<file path="config.mk">
export PLATFORM = asap7
export DESIGN_NAME = carry_slice_sequencer_flat
export DESIGN_NICKNAME = d
export VERILOG_FILES = /design/src/rtl/carry_slice_sequencer_pkg.sv /design/src/rtl/carry_slice_sequencer_if.sv /design/src/rtl/carry_slice_sequencer_cla8_slice.sv /design/src/rtl/carry_slice_sequencer.sv /design/src/flat_wrapper.sv
export SDC_FILE = /design/constraint.sdc
export NUM_CORES = 1
export LEC_CHECK = 0
export BUFFER_PORTS_ARGS = -buffer_cell BUFx2_ASAP7_75t_R
export CAP_MARGIN = 20
export CORE_MARGIN = 2.5
export CORE_UTILIZATION = 45
export CORNER = BC
export DETAILED_ROUTE_END_ITERATION = 10
export GPL_TIMING_DRIVEN = 0
export MAX_ROUTING_LAYER = M5
export PLACE_DENSITY = 0.69
export SYNTH_ARGS = -nofsm -noshare
export SYNTH_HDL_FRONTEND = slang
export SYNTH_SLANG_ARGS = --single-unit
</file>
<file path="constraint.sdc">
# times in ps, capacitances in fF
create_clock -name clock -period 315 [get_ports clock]
set_input_delay 63 -clock clock [delete_from_list [all_inputs] [get_ports clock]]
set_output_delay 63 -clock clock [all_outputs]
set_load 1 [all_outputs]
</file>
<file path="src/rtl/carry_slice_sequencer_pkg.sv">
// Shared types and defaults for the carry-slice sequencer: FSM state encoding,
// default widths and the index-width helper.
package carry_slice_sequencer_pkg;

    localparam int DEFAULT_WIDTH = 32;
    localparam int DEFAULT_SLICE = 8;

    typedef enum logic [1:0] {
        ST_IDLE = 2'd0,
        ST_RUN  = 2'd1,
        ST_DONE = 2'd2
    } state_t;

    // Slice index counter width; a single-slice configuration still needs one bit.
    function automatic int idx_width(input int n);
        return (n > 1) ? $clog2(n) : 1;
    endfunction

endpackage

</file>
<file path="src/rtl/carry_slice_sequencer_if.sv">
// Operand/result handshake bundle for the carry-slice sequencer; master drives
// operands and out_ready, slave is the sequencer.
interface carry_slice_sequencer_if
    import carry_slice_sequencer_pkg::*;
#(
    parameter int WIDTH = DEFAULT_WIDTH
) ();

    logic             in_valid;
    logic             in_ready;
    logic [WIDTH-1:0] in_a;
    logic [WIDTH-1:0] in_b;
    logic             in_cin;
    logic             in_sub;
    logic             out_valid;
    logic             out_ready;
    logic [WIDTH-1:0] out_sum;
    logic             out_cout;
    logic             out_ovf;
    logic             busy;

    modport master (
        output in_valid, in_a, in_b, in_cin, in_sub, out_ready,
        input  in_ready, out_valid, out_sum, out_cout, out_ovf, busy
    );

    modport slave (
        input  in_valid, in_a, in_b, in_cin, in_sub, out_ready,
        output in_ready, out_valid, out_sum, out_cout, out_ovf, busy
    );

endinterface

</file>
<file path="src/rtl/carry_slice_sequencer_cla8_slice.sv">
// SLICE-bit carry-lookahead adder slice: generate/propagate prefix terms give
// every internal carry directly from g, p and cin.
module cla8_slice
    import carry_slice_sequencer_pkg::*;
#(
    parameter int SLICE = DEFAULT_SLICE
) (
    input  logic [SLICE-1:0] i_a,
    input  logic [SLICE-1:0] i_b,
    input  logic             i_cin,
    output logic [SLICE-1:0] o_sum,
    output logic             o_carry_msb,
    output logic             o_cout
);

    logic [SLICE-1:0] w_g;
    logic [SLICE-1:0] w_p;
    logic [SLICE:0]   w_c;

    assign w_g = i_a & i_b;
    assign w_p = i_a ^ i_b;

    // c[i+1] = g[i] | p[i]g[i-1] | ... | p[i..0]cin, expanded per bit
    always_comb begin
        logic v_acc;
        logic v_prod;
        // NOTE: every always_comb target gets a default first so no path can infer a latch.
        w_c    = '0;
        v_acc  = 1'b0;
        v_prod = 1'b0;
        w_c[0] = i_cin;
        for (int i = 0; i < SLICE; i++) begin
            v_acc  = w_g[i];
            v_prod = w_p[i];
            for (int j = i - 1; j >= 0; j--) begin
                v_acc  = v_acc | (v_prod & w_g[j]);
                v_prod = v_prod & w_p[j];
            end
            w_c[i+1] = v_acc | (v_prod & i_cin);
        end
    end

    assign o_sum       = w_p ^ w_c[SLICE-1:0];
    assign o_carry_msb = w_c[SLICE-1];
    assign o_cout      = w_c[SLICE];

endmodule

</file>
<file path="src/rtl/carry_slice_sequencer.sv">
// Multi-cycle WIDTH-bit add/subtract reusing one SLICE-bit lookahead slice per cycle.
// Optional macro CARRY_SLICE_EARLY_EXIT_EN finishes as soon as the upper slices are provably zero.
module carry_slice_sequencer
    import carry_slice_sequencer_pkg::*;
#(
    parameter int WIDTH = DEFAULT_WIDTH,
    parameter int SLICE = DEFAULT_SLICE
) (
    input logic               clock,
    input logic               reset,
    carry_slice_sequencer_if.slave bus
);

    localparam int N    = WIDTH / SLICE;
    localparam int IDXW = idx_width(N);

    if ((WIDTH % SLICE) != 0) begin : g_width_check
        $error("carry_slice_sequencer: WIDTH must be a multiple of SLICE");
    end

    state_t           r_state;
    logic [IDXW-1:0]  r_idx;
    logic             r_carry;
    logic [WIDTH-1:0] r_a;
    logic [WIDTH-1:0] r_b;
    logic [WIDTH-1:0] r_sum;
    logic             r_cout;
    logic             r_ovf;
    logic             r_out_valid;
    logic             r_busy;
    logic             r_in_ready;

    int               w_base;
    logic [SLICE-1:0] w_a_slice;
    logic [SLICE-1:0] w_b_slice;
    logic [SLICE-1:0] w_s_sum;
    logic             w_s_carry_msb;
    logic             w_s_cout;
    logic             w_last;
    logic             w_early_exit;
    logic             w_accept;

    assign w_base    = int'(r_idx) * SLICE;
    assign w_a_slice = r_a[w_base +: SLICE];
    assign w_b_slice = r_b[w_base +: SLICE];
    assign w_last    = (r_idx == IDXW'(N - 1));
    assign w_accept  = bus.in_valid && r_in_ready;

    cla8_slice #(.SLICE(SLICE)) u_slice (
        .i_a         (w_a_slice),
        .i_b         (w_b_slice),
        .i_cin       (r_carry),
        .o_sum       (w_s_sum),
        .o_carry_msb (w_s_carry_msb),
        .o_cout      (w_s_cout)
    );

`ifdef CARRY_SLICE_EARLY_EXIT_EN
    logic [WIDTH-1:0] w_upper;

    // With no carry and all-zero operand bits above, the remaining sum, cout and ovf are all 0.
    assign w_upper      = (r_a | r_b) >> ((int'(r_idx) + 1) * SLICE);
    assign w_early_exit = !w_last && !w_s_cout && (w_upper == '0);
`else
    assign w_early_exit = 1'b0;
`endif

    // NOTE: operand registers carry no reset; they are always loaded on accept before being read.
    always_ff @(posedge clock) begin
        if (w_accept) begin
            r_a <= bus.in_a;
            r_b <= bus.in_b ^ {WIDTH{bus.in_sub}};
        end
    end

    // NOTE: sequential state uses non-blocking assignments so every register samples pre-edge values.
    always_ff @(posedge clock) begin
        if (reset) begin
            r_state     <= ST_IDLE;
            r_idx       <= '0;
            r_carry     <= 1'b0;
            r_sum       <= '0;
            r_cout      <= 1'b0;
            r_ovf       <= 1'b0;
            r_out_valid <= 1'b0;
            r_busy      <= 1'b0;
            r_in_ready  <= 1'b1;
        end else begin
            case (r_state)
                ST_IDLE: begin
                    if (w_accept) begin
                        r_carry    <= bus.in_sub ? 1'b1 : bus.in_cin;
                        r_idx      <= '0;
                        r_sum      <= '0;
                        r_in_ready <= 1'b0;
                        r_busy     <= 1'b1;
                        r_state    <= ST_RUN;
                    end
                end
                ST_RUN: begin
                    r_sum[w_base +: SLICE] <= w_s_sum;
                    r_carry                <= w_s_cout;
                    r_idx                  <= r_idx + IDXW'(1);
                    if (w_last) begin
                        r_cout      <= w_s_cout;
                        r_ovf       <= w_s_carry_msb ^ w_s_cout;
                        r_out_valid <= 1'b1;
                        r_state     <= ST_DONE;
                    end else if (w_early_exit) begin
                        r_cout      <= 1'b0;
                        r_ovf       <= 1'b0;
                        r_out_valid <= 1'b1;
                        r_state     <= ST_DONE;
                    end
                end
                ST_DONE: begin
                    if (bus.out_ready) begin
                        r_out_valid <= 1'b0;
                        r_busy      <= 1'b0;
                        r_in_ready  <= 1'b1;
                        r_state     <= ST_IDLE;
                    end
                end
                default: begin
                    r_out_valid <= 1'b0;
                    r_busy      <= 1'b0;
                    r_in_ready  <= 1'b1;
                    r_state     <= ST_IDLE;
                end
            endcase
        end
    end

    assign bus.in_ready  = r_in_ready;
    assign bus.out_valid = r_out_valid;
    assign bus.out_sum   = r_sum;
    assign bus.out_cout  = r_cout;
    assign bus.out_ovf   = r_ovf;
    assign bus.busy      = r_busy;

endmodule
</file>
<file path="src/flat_wrapper.sv">
// flat-port wrapper written by rule: the top's interface ports become plain ports
module carry_slice_sequencer_flat import carry_slice_sequencer_pkg::*;
#(
    parameter int WIDTH = DEFAULT_WIDTH,
    parameter int SLICE = DEFAULT_SLICE
)
  (clock, reset, bus_in_valid, bus_in_a, bus_in_b, bus_in_cin, bus_in_sub, bus_out_ready, bus_in_ready, bus_out_valid, bus_out_sum, bus_out_cout, bus_out_ovf, bus_busy);
  carry_slice_sequencer_if #(.WIDTH(WIDTH)) bus_i ();
  input logic clock;
  input logic reset;
  input wire logic [$bits(bus_i.in_valid)-1:0] bus_in_valid;
  input wire logic [$bits(bus_i.in_a)-1:0] bus_in_a;
  input wire logic [$bits(bus_i.in_b)-1:0] bus_in_b;
  input wire logic [$bits(bus_i.in_cin)-1:0] bus_in_cin;
  input wire logic [$bits(bus_i.in_sub)-1:0] bus_in_sub;
  input wire logic [$bits(bus_i.out_ready)-1:0] bus_out_ready;
  output wire logic [$bits(bus_i.in_ready)-1:0] bus_in_ready;
  output wire logic [$bits(bus_i.out_valid)-1:0] bus_out_valid;
  output wire logic [$bits(bus_i.out_sum)-1:0] bus_out_sum;
  output wire logic [$bits(bus_i.out_cout)-1:0] bus_out_cout;
  output wire logic [$bits(bus_i.out_ovf)-1:0] bus_out_ovf;
  output wire logic [$bits(bus_i.busy)-1:0] bus_busy;
  assign bus_i.in_valid = bus_in_valid;
  assign bus_i.in_a = bus_in_a;
  assign bus_i.in_b = bus_in_b;
  assign bus_i.in_cin = bus_in_cin;
  assign bus_i.in_sub = bus_in_sub;
  assign bus_i.out_ready = bus_out_ready;
  assign bus_in_ready = bus_i.in_ready;
  assign bus_out_valid = bus_i.out_valid;
  assign bus_out_sum = bus_i.out_sum;
  assign bus_out_cout = bus_i.out_cout;
  assign bus_out_ovf = bus_i.out_ovf;
  assign bus_busy = bus_i.busy;
  carry_slice_sequencer #(.WIDTH(WIDTH), .SLICE(SLICE)) u_core (.clock(clock), .reset(reset), .bus(bus_i));
endmodule
</file>
==> run summary, run 1 <==
Most common cell after layout, fill and taps aside -> BUFx2
Residual DRC -> 0
Sink Count -> 106
Final GP Congestion -> 0.660
Setup crit start kind -> flip-flop
Drt total wl -> 1.89 mm
Status -> completed
Overall die height -> 18.6 um
Iteration count of the initial detailed-routing pass -> 4
Number of global-route vias before repair -> 5412
GR Overflow Total -> 0
Worst path max stage delay -> 51 ps
# IOs -> 107
Die Footprint -> 344 um^2
DRT M2 WL -> 702 um
CTS tree -> done
Final Hold Viols -> 0
PwrDens -> 16300 nW/um^2
WL/cell -> 2.23 um
Critical Path RT -> 356 ps
DR WL M3 -> 867 um
Max-cap violation count -> 0
Worst-margin pin slew -> 100 ps
DRT antenna net count -> 0
Root Driver -> BUFx4
Syn Nets -> 698
Final Cell Area -> 96.0 um^2
Die X -> 18.6 um
Syn avg cell area -> 0.132 um^2
Overall power -> 1.56 mW
M4 WL -> 201 um
Crit Path Max Fanout -> 10
Delay-heaviest family, CP -> compound AO/OA/AOI/OAI gates
Total track usage -> 8.58%
Largest net degree at the start of global routing -> 17
Mapped cell area -> 82.7 um^2
Synthesized instance count -> 625
Relative slew slack -> 68.7%
Crit-path slowest cell -> DFFHQNx1
Clock Latency Late Sink -> 51 ps
Critical path type -> reg -> reg
Placed inst area -> 93.1 um^2
Num CTS Buffers -> 9
Critical path arrival -> 348 ps
Final nets -> 819
Worst Hold Class -> in -> reg
Clk_skew -> 3.89 ps
Diode count -> 0
Critical Path End Type -> flip-flop
Core ar. -> 179 um^2
Routed vias -> 5755
Syn. warnings -> 1
Dpl hpwl -> 1.57 mm
F_max -> 3260 MHz
Tcrit/Tclk final -> 97.3%
Slew Limit Fails -> 0
Final Critical Period -> 307 ps
DR top layer -> M5
First-pass GRT wire length -> 2.87 mm
H-tree depth -> 3
Cts hold-fix bufs -> 0
Final Setup Violations -> 0
Register area share after synthesis -> 37.4%
Initial core utilization -> 46.3%
Initial DRC count -> 131
Largest buffer count on any clock path -> 2
Area growth from synthesis to layout -> 16.0%
Share of synthesized registers carrying an async set or reset -> 0%
I/O Buffers -> 104
Share of layout cells above drive strength 1 -> 44.5%
Clk slew on worst S/H paths -> 22 ps
R2r setup slk -> 8 ps
Highest-count cells in the layout ignoring fill and taps -> 137 x BUFx2, 105 x DFFHQNx1, 69 x INVx1, 53 x NAND2x1
Vias per cell -> 6.79
WP buf/inv -> 4
Leak -> 60.6 nW
Synth Flop Type -> DFFHQNx1
Seq cells post-synth -> 106
Yosys cell types -> 35
Std-Cell Rows -> 49
Critical Path, Cell by Cell -> BUFx6f, BUFx6f, OA211x2, AO21x1, OA33x2, OR2x2, FAx1, FAx1, BUFx3, INVx1, OR2x2, AOI21x1
Peak VDD IR -> 4.10 mV
RSZ-0062 raised after global routing -> no
==> power breakdown <==
part | switching, mW | leakage [nW] | internal, mW
Combinational | 0.270 | 42.2 | 0.297
Clock | 0.170 | 1.94 | 0.178
Sequential | 0.0468 | 16.5 | 0.600
==> layer usage <==
layer	vias to the layer above	GRT usage (%)
M1	2347	-
M2	3053	13.6
M3	273	12.5
M4	82	3.06
M5	0	3.21
M6	0	-
M7	-	-
==> through the flow <==
stage | setup TNS, ps | setup WS, ps | hold WS [ps] | instances | utilization [%]
2_1_floorplan | 0 | 30.8 | 34.4 | 625 | -
3_3_place_gp | -13.0 | -3.29 | 35.4 | 827 | 52.1
3_5_place_dp | -25.7 | -5.77 | 35.9 | 827 | 52.1
4_1_cts | 0 | 2.32 | 21.6 | 844 | 53.5
5_1_grt | 0 | 0.484 | 20.2 | 848 | 53.7
6_report | 0 | 8.46 | 24.2 | 848 | 53.7
==> layout make-up <==
cell class / instances / area (um^2)
Multi-Input combinational cell: 409 / 45.4
Clock buffer: 14 / 2.14
Buffer: 40 / 3.34
Tap cell: 98 / 2.86
Clock inverter: 1 / 0.102
Inverter: 70 / 3.08
Timing Repair Buffer: 110 / 8.11
Fill cell: 973 / 82.7
Sequential cell: 106 / 30.9
==> cells by family (layout without fill, tap and decap cells) <==
family / after synthesis / count (layout) / synth area share [%]
AO/OA/AOI/OAI: 187 / 187 / 27.3
AND/OR/NAND/NOR: 178 / 178 / 19.0
buffers and inverters: 110 / 235 / 7.72
flip-flops: 106 / 106 / 37.4
XOR/XNOR: 40 / 40 / 7.76
adder cells (fa/ha/maj): 4 / 4 / 0.899
==> state kept, by name, indices dropped and copies added, names as in the netlist <==
| name | cells |
|---|---|
| u_core.bus.out_ovf | 1 |
| u_core.bus.out_sum | 32 |
| u_core.r_a | 32 |
| u_core.r_state | 2 |
| u_core.bus.in_ready | 1 |
| u_core.bus.out_cout | 1 |
| u_core.r_idx | 2 |
| u_core.r_b | 32 |
| u_core.bus.busy | 1 |
| u_core.r_carry | 1 |
| u_core.bus.out_valid | 1 |
==> worst reg2reg max path, stage delays in order (launching register included) <==
cell and delay [ps]:
DFFHQNx1 51, BUFx6f 23, BUFx6f 18, OA211x2 24
AO21x1 21, OA33x2 32, OR2x2 20, FAx1 23
FAx1 32, BUFx3 18, INVx1 10, OR2x2 19
AOI21x1 8
==> synth_stat cells, types with 2 or more instances <==
library cell,n,area share (%)
XNOR2x2,12,2.3
OA22x2,5,0.88
BUFx2,33,2.9
AOI22x1,2,0.35
OR2x2,13,1.4
FAx1,3,0.74
AO21x1,47,5.0
OR4x1,6,0.74
AO32x1,13,1.8
NAND2x1,53,5.6
OA211x2,24,3.4
AOI211x1,11,2.3
DFFHQNx1,106,37
OA21x2,47,5.8
OR3x1,18,1.9
OAI22x1,8,1.4
INVx1,69,3.6
BUFx6f,2,0.35
AOI21x1,10,1.4
XOR2x2,28,5.4
AO211x2,10,2.8
AND3x1,24,2.5
AO22x1,2,0.32
BUFx3,4,0.42
AO31x2,3,0.85
OA33x2,2,0.35
AND2x2,21,2.2
NOR2x1,42,4.4
==> final timing paths <==
kind | cells past startpoint | from | endpoint
setup / recovery | 12 | u_core.r_idx[0] | u_core.bus.out_sum[3]
hold / removal | 2 | bus_in_a[21] | u_core.r_a[21]
setup reg to reg | 12 | u_core.r_idx[0] | u_core.bus.out_sum[3]
hold reg to reg | 1 | u_core.bus.out_sum[25] | u_core.bus.out_sum[25]
==> repair_timing <==
action                                  4_1_cts  5_1_grt
endpoints found under the hold margin         0        0
setup buffers                                 2        4
gates resized for setup                       0        2
pin swaps                                     2        0
endpoints found under the setup margin        5        4
No activity file was read; power rests on OpenSTA's default activity.
==> run 2: changes to the inputs <==
--- a/config.mk
+++ b/config.mk
@@ -6,14 +6,13 @@
 export NUM_CORES = 1
 export LEC_CHECK = 0
 export BUFFER_PORTS_ARGS = -buffer_cell BUFx2_ASAP7_75t_R
-export CAP_MARGIN = 20
 export CORE_MARGIN = 2.5
-export CORE_UTILIZATION = 45
+export CORE_UTILIZATION = 35
 export CORNER = BC
 export DETAILED_ROUTE_END_ITERATION = 10
 export GPL_TIMING_DRIVEN = 0
 export MAX_ROUTING_LAYER = M5
-export PLACE_DENSITY = 0.69
+export PLACE_DENSITY = 0.58
 export SYNTH_ARGS = -nofsm -noshare
 export SYNTH_HDL_FRONTEND = slang
 export SYNTH_SLANG_ARGS = --single-unit
==> run 2 against run 1 <==
  * Non-clock buffer count rose by 1
  * Design area fell by 0.55%
  * Routed wire length rose by 5.6%
  * Global-route usage fell by 1.1 points
  * Clock power fell by 33%
  * Combinational power rose by 0.7%
  * Critical endpoint unchanged
  * Largest power group unchanged
==> run summary, run 2 (same netlist as run 1, synthesis figures left out) <==
Status -> completed
Number of global-route vias before repair -> 5532
Most common cell after layout, fill and taps aside -> BUFx2
RSZ-0062 raised after global routing -> no
Peak VDD IR -> 3.40 mV
Final nets -> 820
Reg-to-Reg Start -> u_core.r_idx[0]
Vias per cell -> 6.76
Delay-heaviest family, CP -> compound AO/OA/AOI/OAI gates
Setup crit start kind -> flip-flop
Final Hold Viols -> 0
Core ar. -> 231 um^2
DR WL M3 -> 862 um
DRT antenna net count -> 0
R2r setup slk -> 9 ps
WP depth -> 12
Crit Path Max Fanout -> 10
Die Footprint -> 415 um^2
Sink Count -> 106
Setup TNS -> 0 ps
Crit-path slowest cell -> DFFHQNx1
Drt total wl -> 1.99 mm
PwrDens -> 15200 nW/um^2
Root Driver -> BUFx4
Area growth from synthesis to layout -> 15.4%
GR Overflow Total -> 0
WP buf/inv -> 4
Critical Path Source -> u_core.r_idx[0]
Hold slack final -> 23.9 ps
Clock Latency Late Sink -> 51 ps
Tcrit/Tclk final -> 97.3%
Std-Cell Rows -> 56
Slew Limit Fails -> 0
Iteration count of the initial detailed-routing pass -> 4
Share of layout cells above drive strength 1 -> 44.4%
Largest net degree at the start of global routing -> 15
Die X -> 20.4 um
Largest buffer count on any clock path -> 2
Worst Hold Class -> in -> reg
Final Critical Period -> 306 ps
Leak -> 59.8 nW
Final GP Congestion -> 0.595
R2R cell count -> 12
Highest-count cells in the layout ignoring fill and taps -> 139 x BUFx2, 105 x DFFHQNx1, 69 x INVx1, 53 x NAND2x1
Residual DRC -> 0
Critical Path End Type -> flip-flop
Dpl hpwl -> 1.67 mm
I/O Buffers -> 104
Final Core Density -> 41.3%
Initial core utilization -> 35.8%
Overall die height -> 20.4 um
Critical path arrival -> 347 ps
Placed inst area -> 93.5 um^2
M4 WL -> 220 um
Relative slew slack -> 68.8%
# IOs -> 107
Clk slew on worst S/H paths -> 21 ps
Max-cap violation count -> 0
Critical Path RT -> 355 ps
Diode count -> 0
H-tree depth -> 3
WL/cell -> 2.32 um
Worst path max stage delay -> 51 ps
Routed vias -> 5812
Num CTS Buffers -> 9
Total track usage -> 7.45%
F_max -> 3260 MHz
Final Setup Violations -> 0
Critical Path, Cell by Cell -> BUFx6f, BUFx6f, OA211x2, AO21x1, OA33x2, OR2x2, FAx1, FAx1, BUFx3, INVx1, OR2x2, AOI21x1
Clk_skew -> 4.10 ps
Crit Reg-Reg Endpoint -> u_core.bus.out_sum[3]
Worst-margin pin slew -> 99.8 ps
DRT M2 WL -> 798 um
CTS tree -> done
Final Cell Area -> 95.4 um^2
First-pass GRT wire length -> 3.02 mm
Initial DRC count -> 111
Critical path type -> reg -> reg
Crit path capture -> u_core.bus.out_sum[3]
[run 2: repair_timing]
action,in CTS,in global routing
hold buffers,0,0
pin swaps,2,1
setup buffers,2,5
endpoints found under the setup margin,6,3
resized for setup,1,2
cloned,0,0
[run 2: final cells by class]
class,instances,area [um^2]
Buffer,40,3.37
Clock buffer,11,1.06
Clock inverter,1,0.0729
Fill cell,1220,136
Inverter,70,3.08
Multi-Input combinational cell,409,45.4
Sequential cell,106,30.9
Tap cell,112,3.27
Timing Repair Buffer,111,8.25
[run 2: worst min path at each step]
stage | start | to | cells after the start
after global placement | u_core.bus.out_sum[25] | u_core.bus.out_sum[25] | 1
final | bus_in_a[22] | u_core.r_a[22] | 2
after global routing | bus_in_a[3] | u_core.r_a[3] | 2
after CTS | bus_in_a[22] | u_core.r_a[22] | 2
after detailed placement | u_core.bus.out_sum[25] | u_core.bus.out_sum[25] | 1
after floorplan | u_core.bus.out_sum[25] | u_core.bus.out_sum[25] | 1
[run 2: stage by stage]
stage | cells | power [mW] | setup slack, ps
final | 860 | 1.45 | 8.60
after detailed placement | 841 | 1.22 | -8.38
after global routing | 860 | 1.50 | 0.708
after floorplan | 625 | 1.13 | 30.8
after global placement | 841 | 1.22 | -9.05
after CTS | 855 | 1.45 | 4.67
[run 2: layer usage]
layer	track usage, %	up-vias	share of wire [%]
M3	10.5	292	43
M1	-	2346	-
M5	2.18	0	5.7
M7	-	-	0
M6	-	0	0
M4	3.03	74	11
M2	12.4	3100	40
[run 2: power by group]
part	internal, mW	switching, mW	total (mW)
Clock	0.0786	0.155	0.234
Combinational	0.298	0.272	0.570
Sequential	0.601	0.0468	0.647
[run 2: worst register-to-register path, stage by stage (launching register included)]
cell and delay, ps:
DFFHQNx1 51, BUFx6f 23, BUFx6f 17, OA211x2 23, AO21x1 21, OA33x2 32
OR2x2 19, FAx1 22, FAx1 32, BUFx3 18, INVx1 11, OR2x2 19
AOI21x1 8
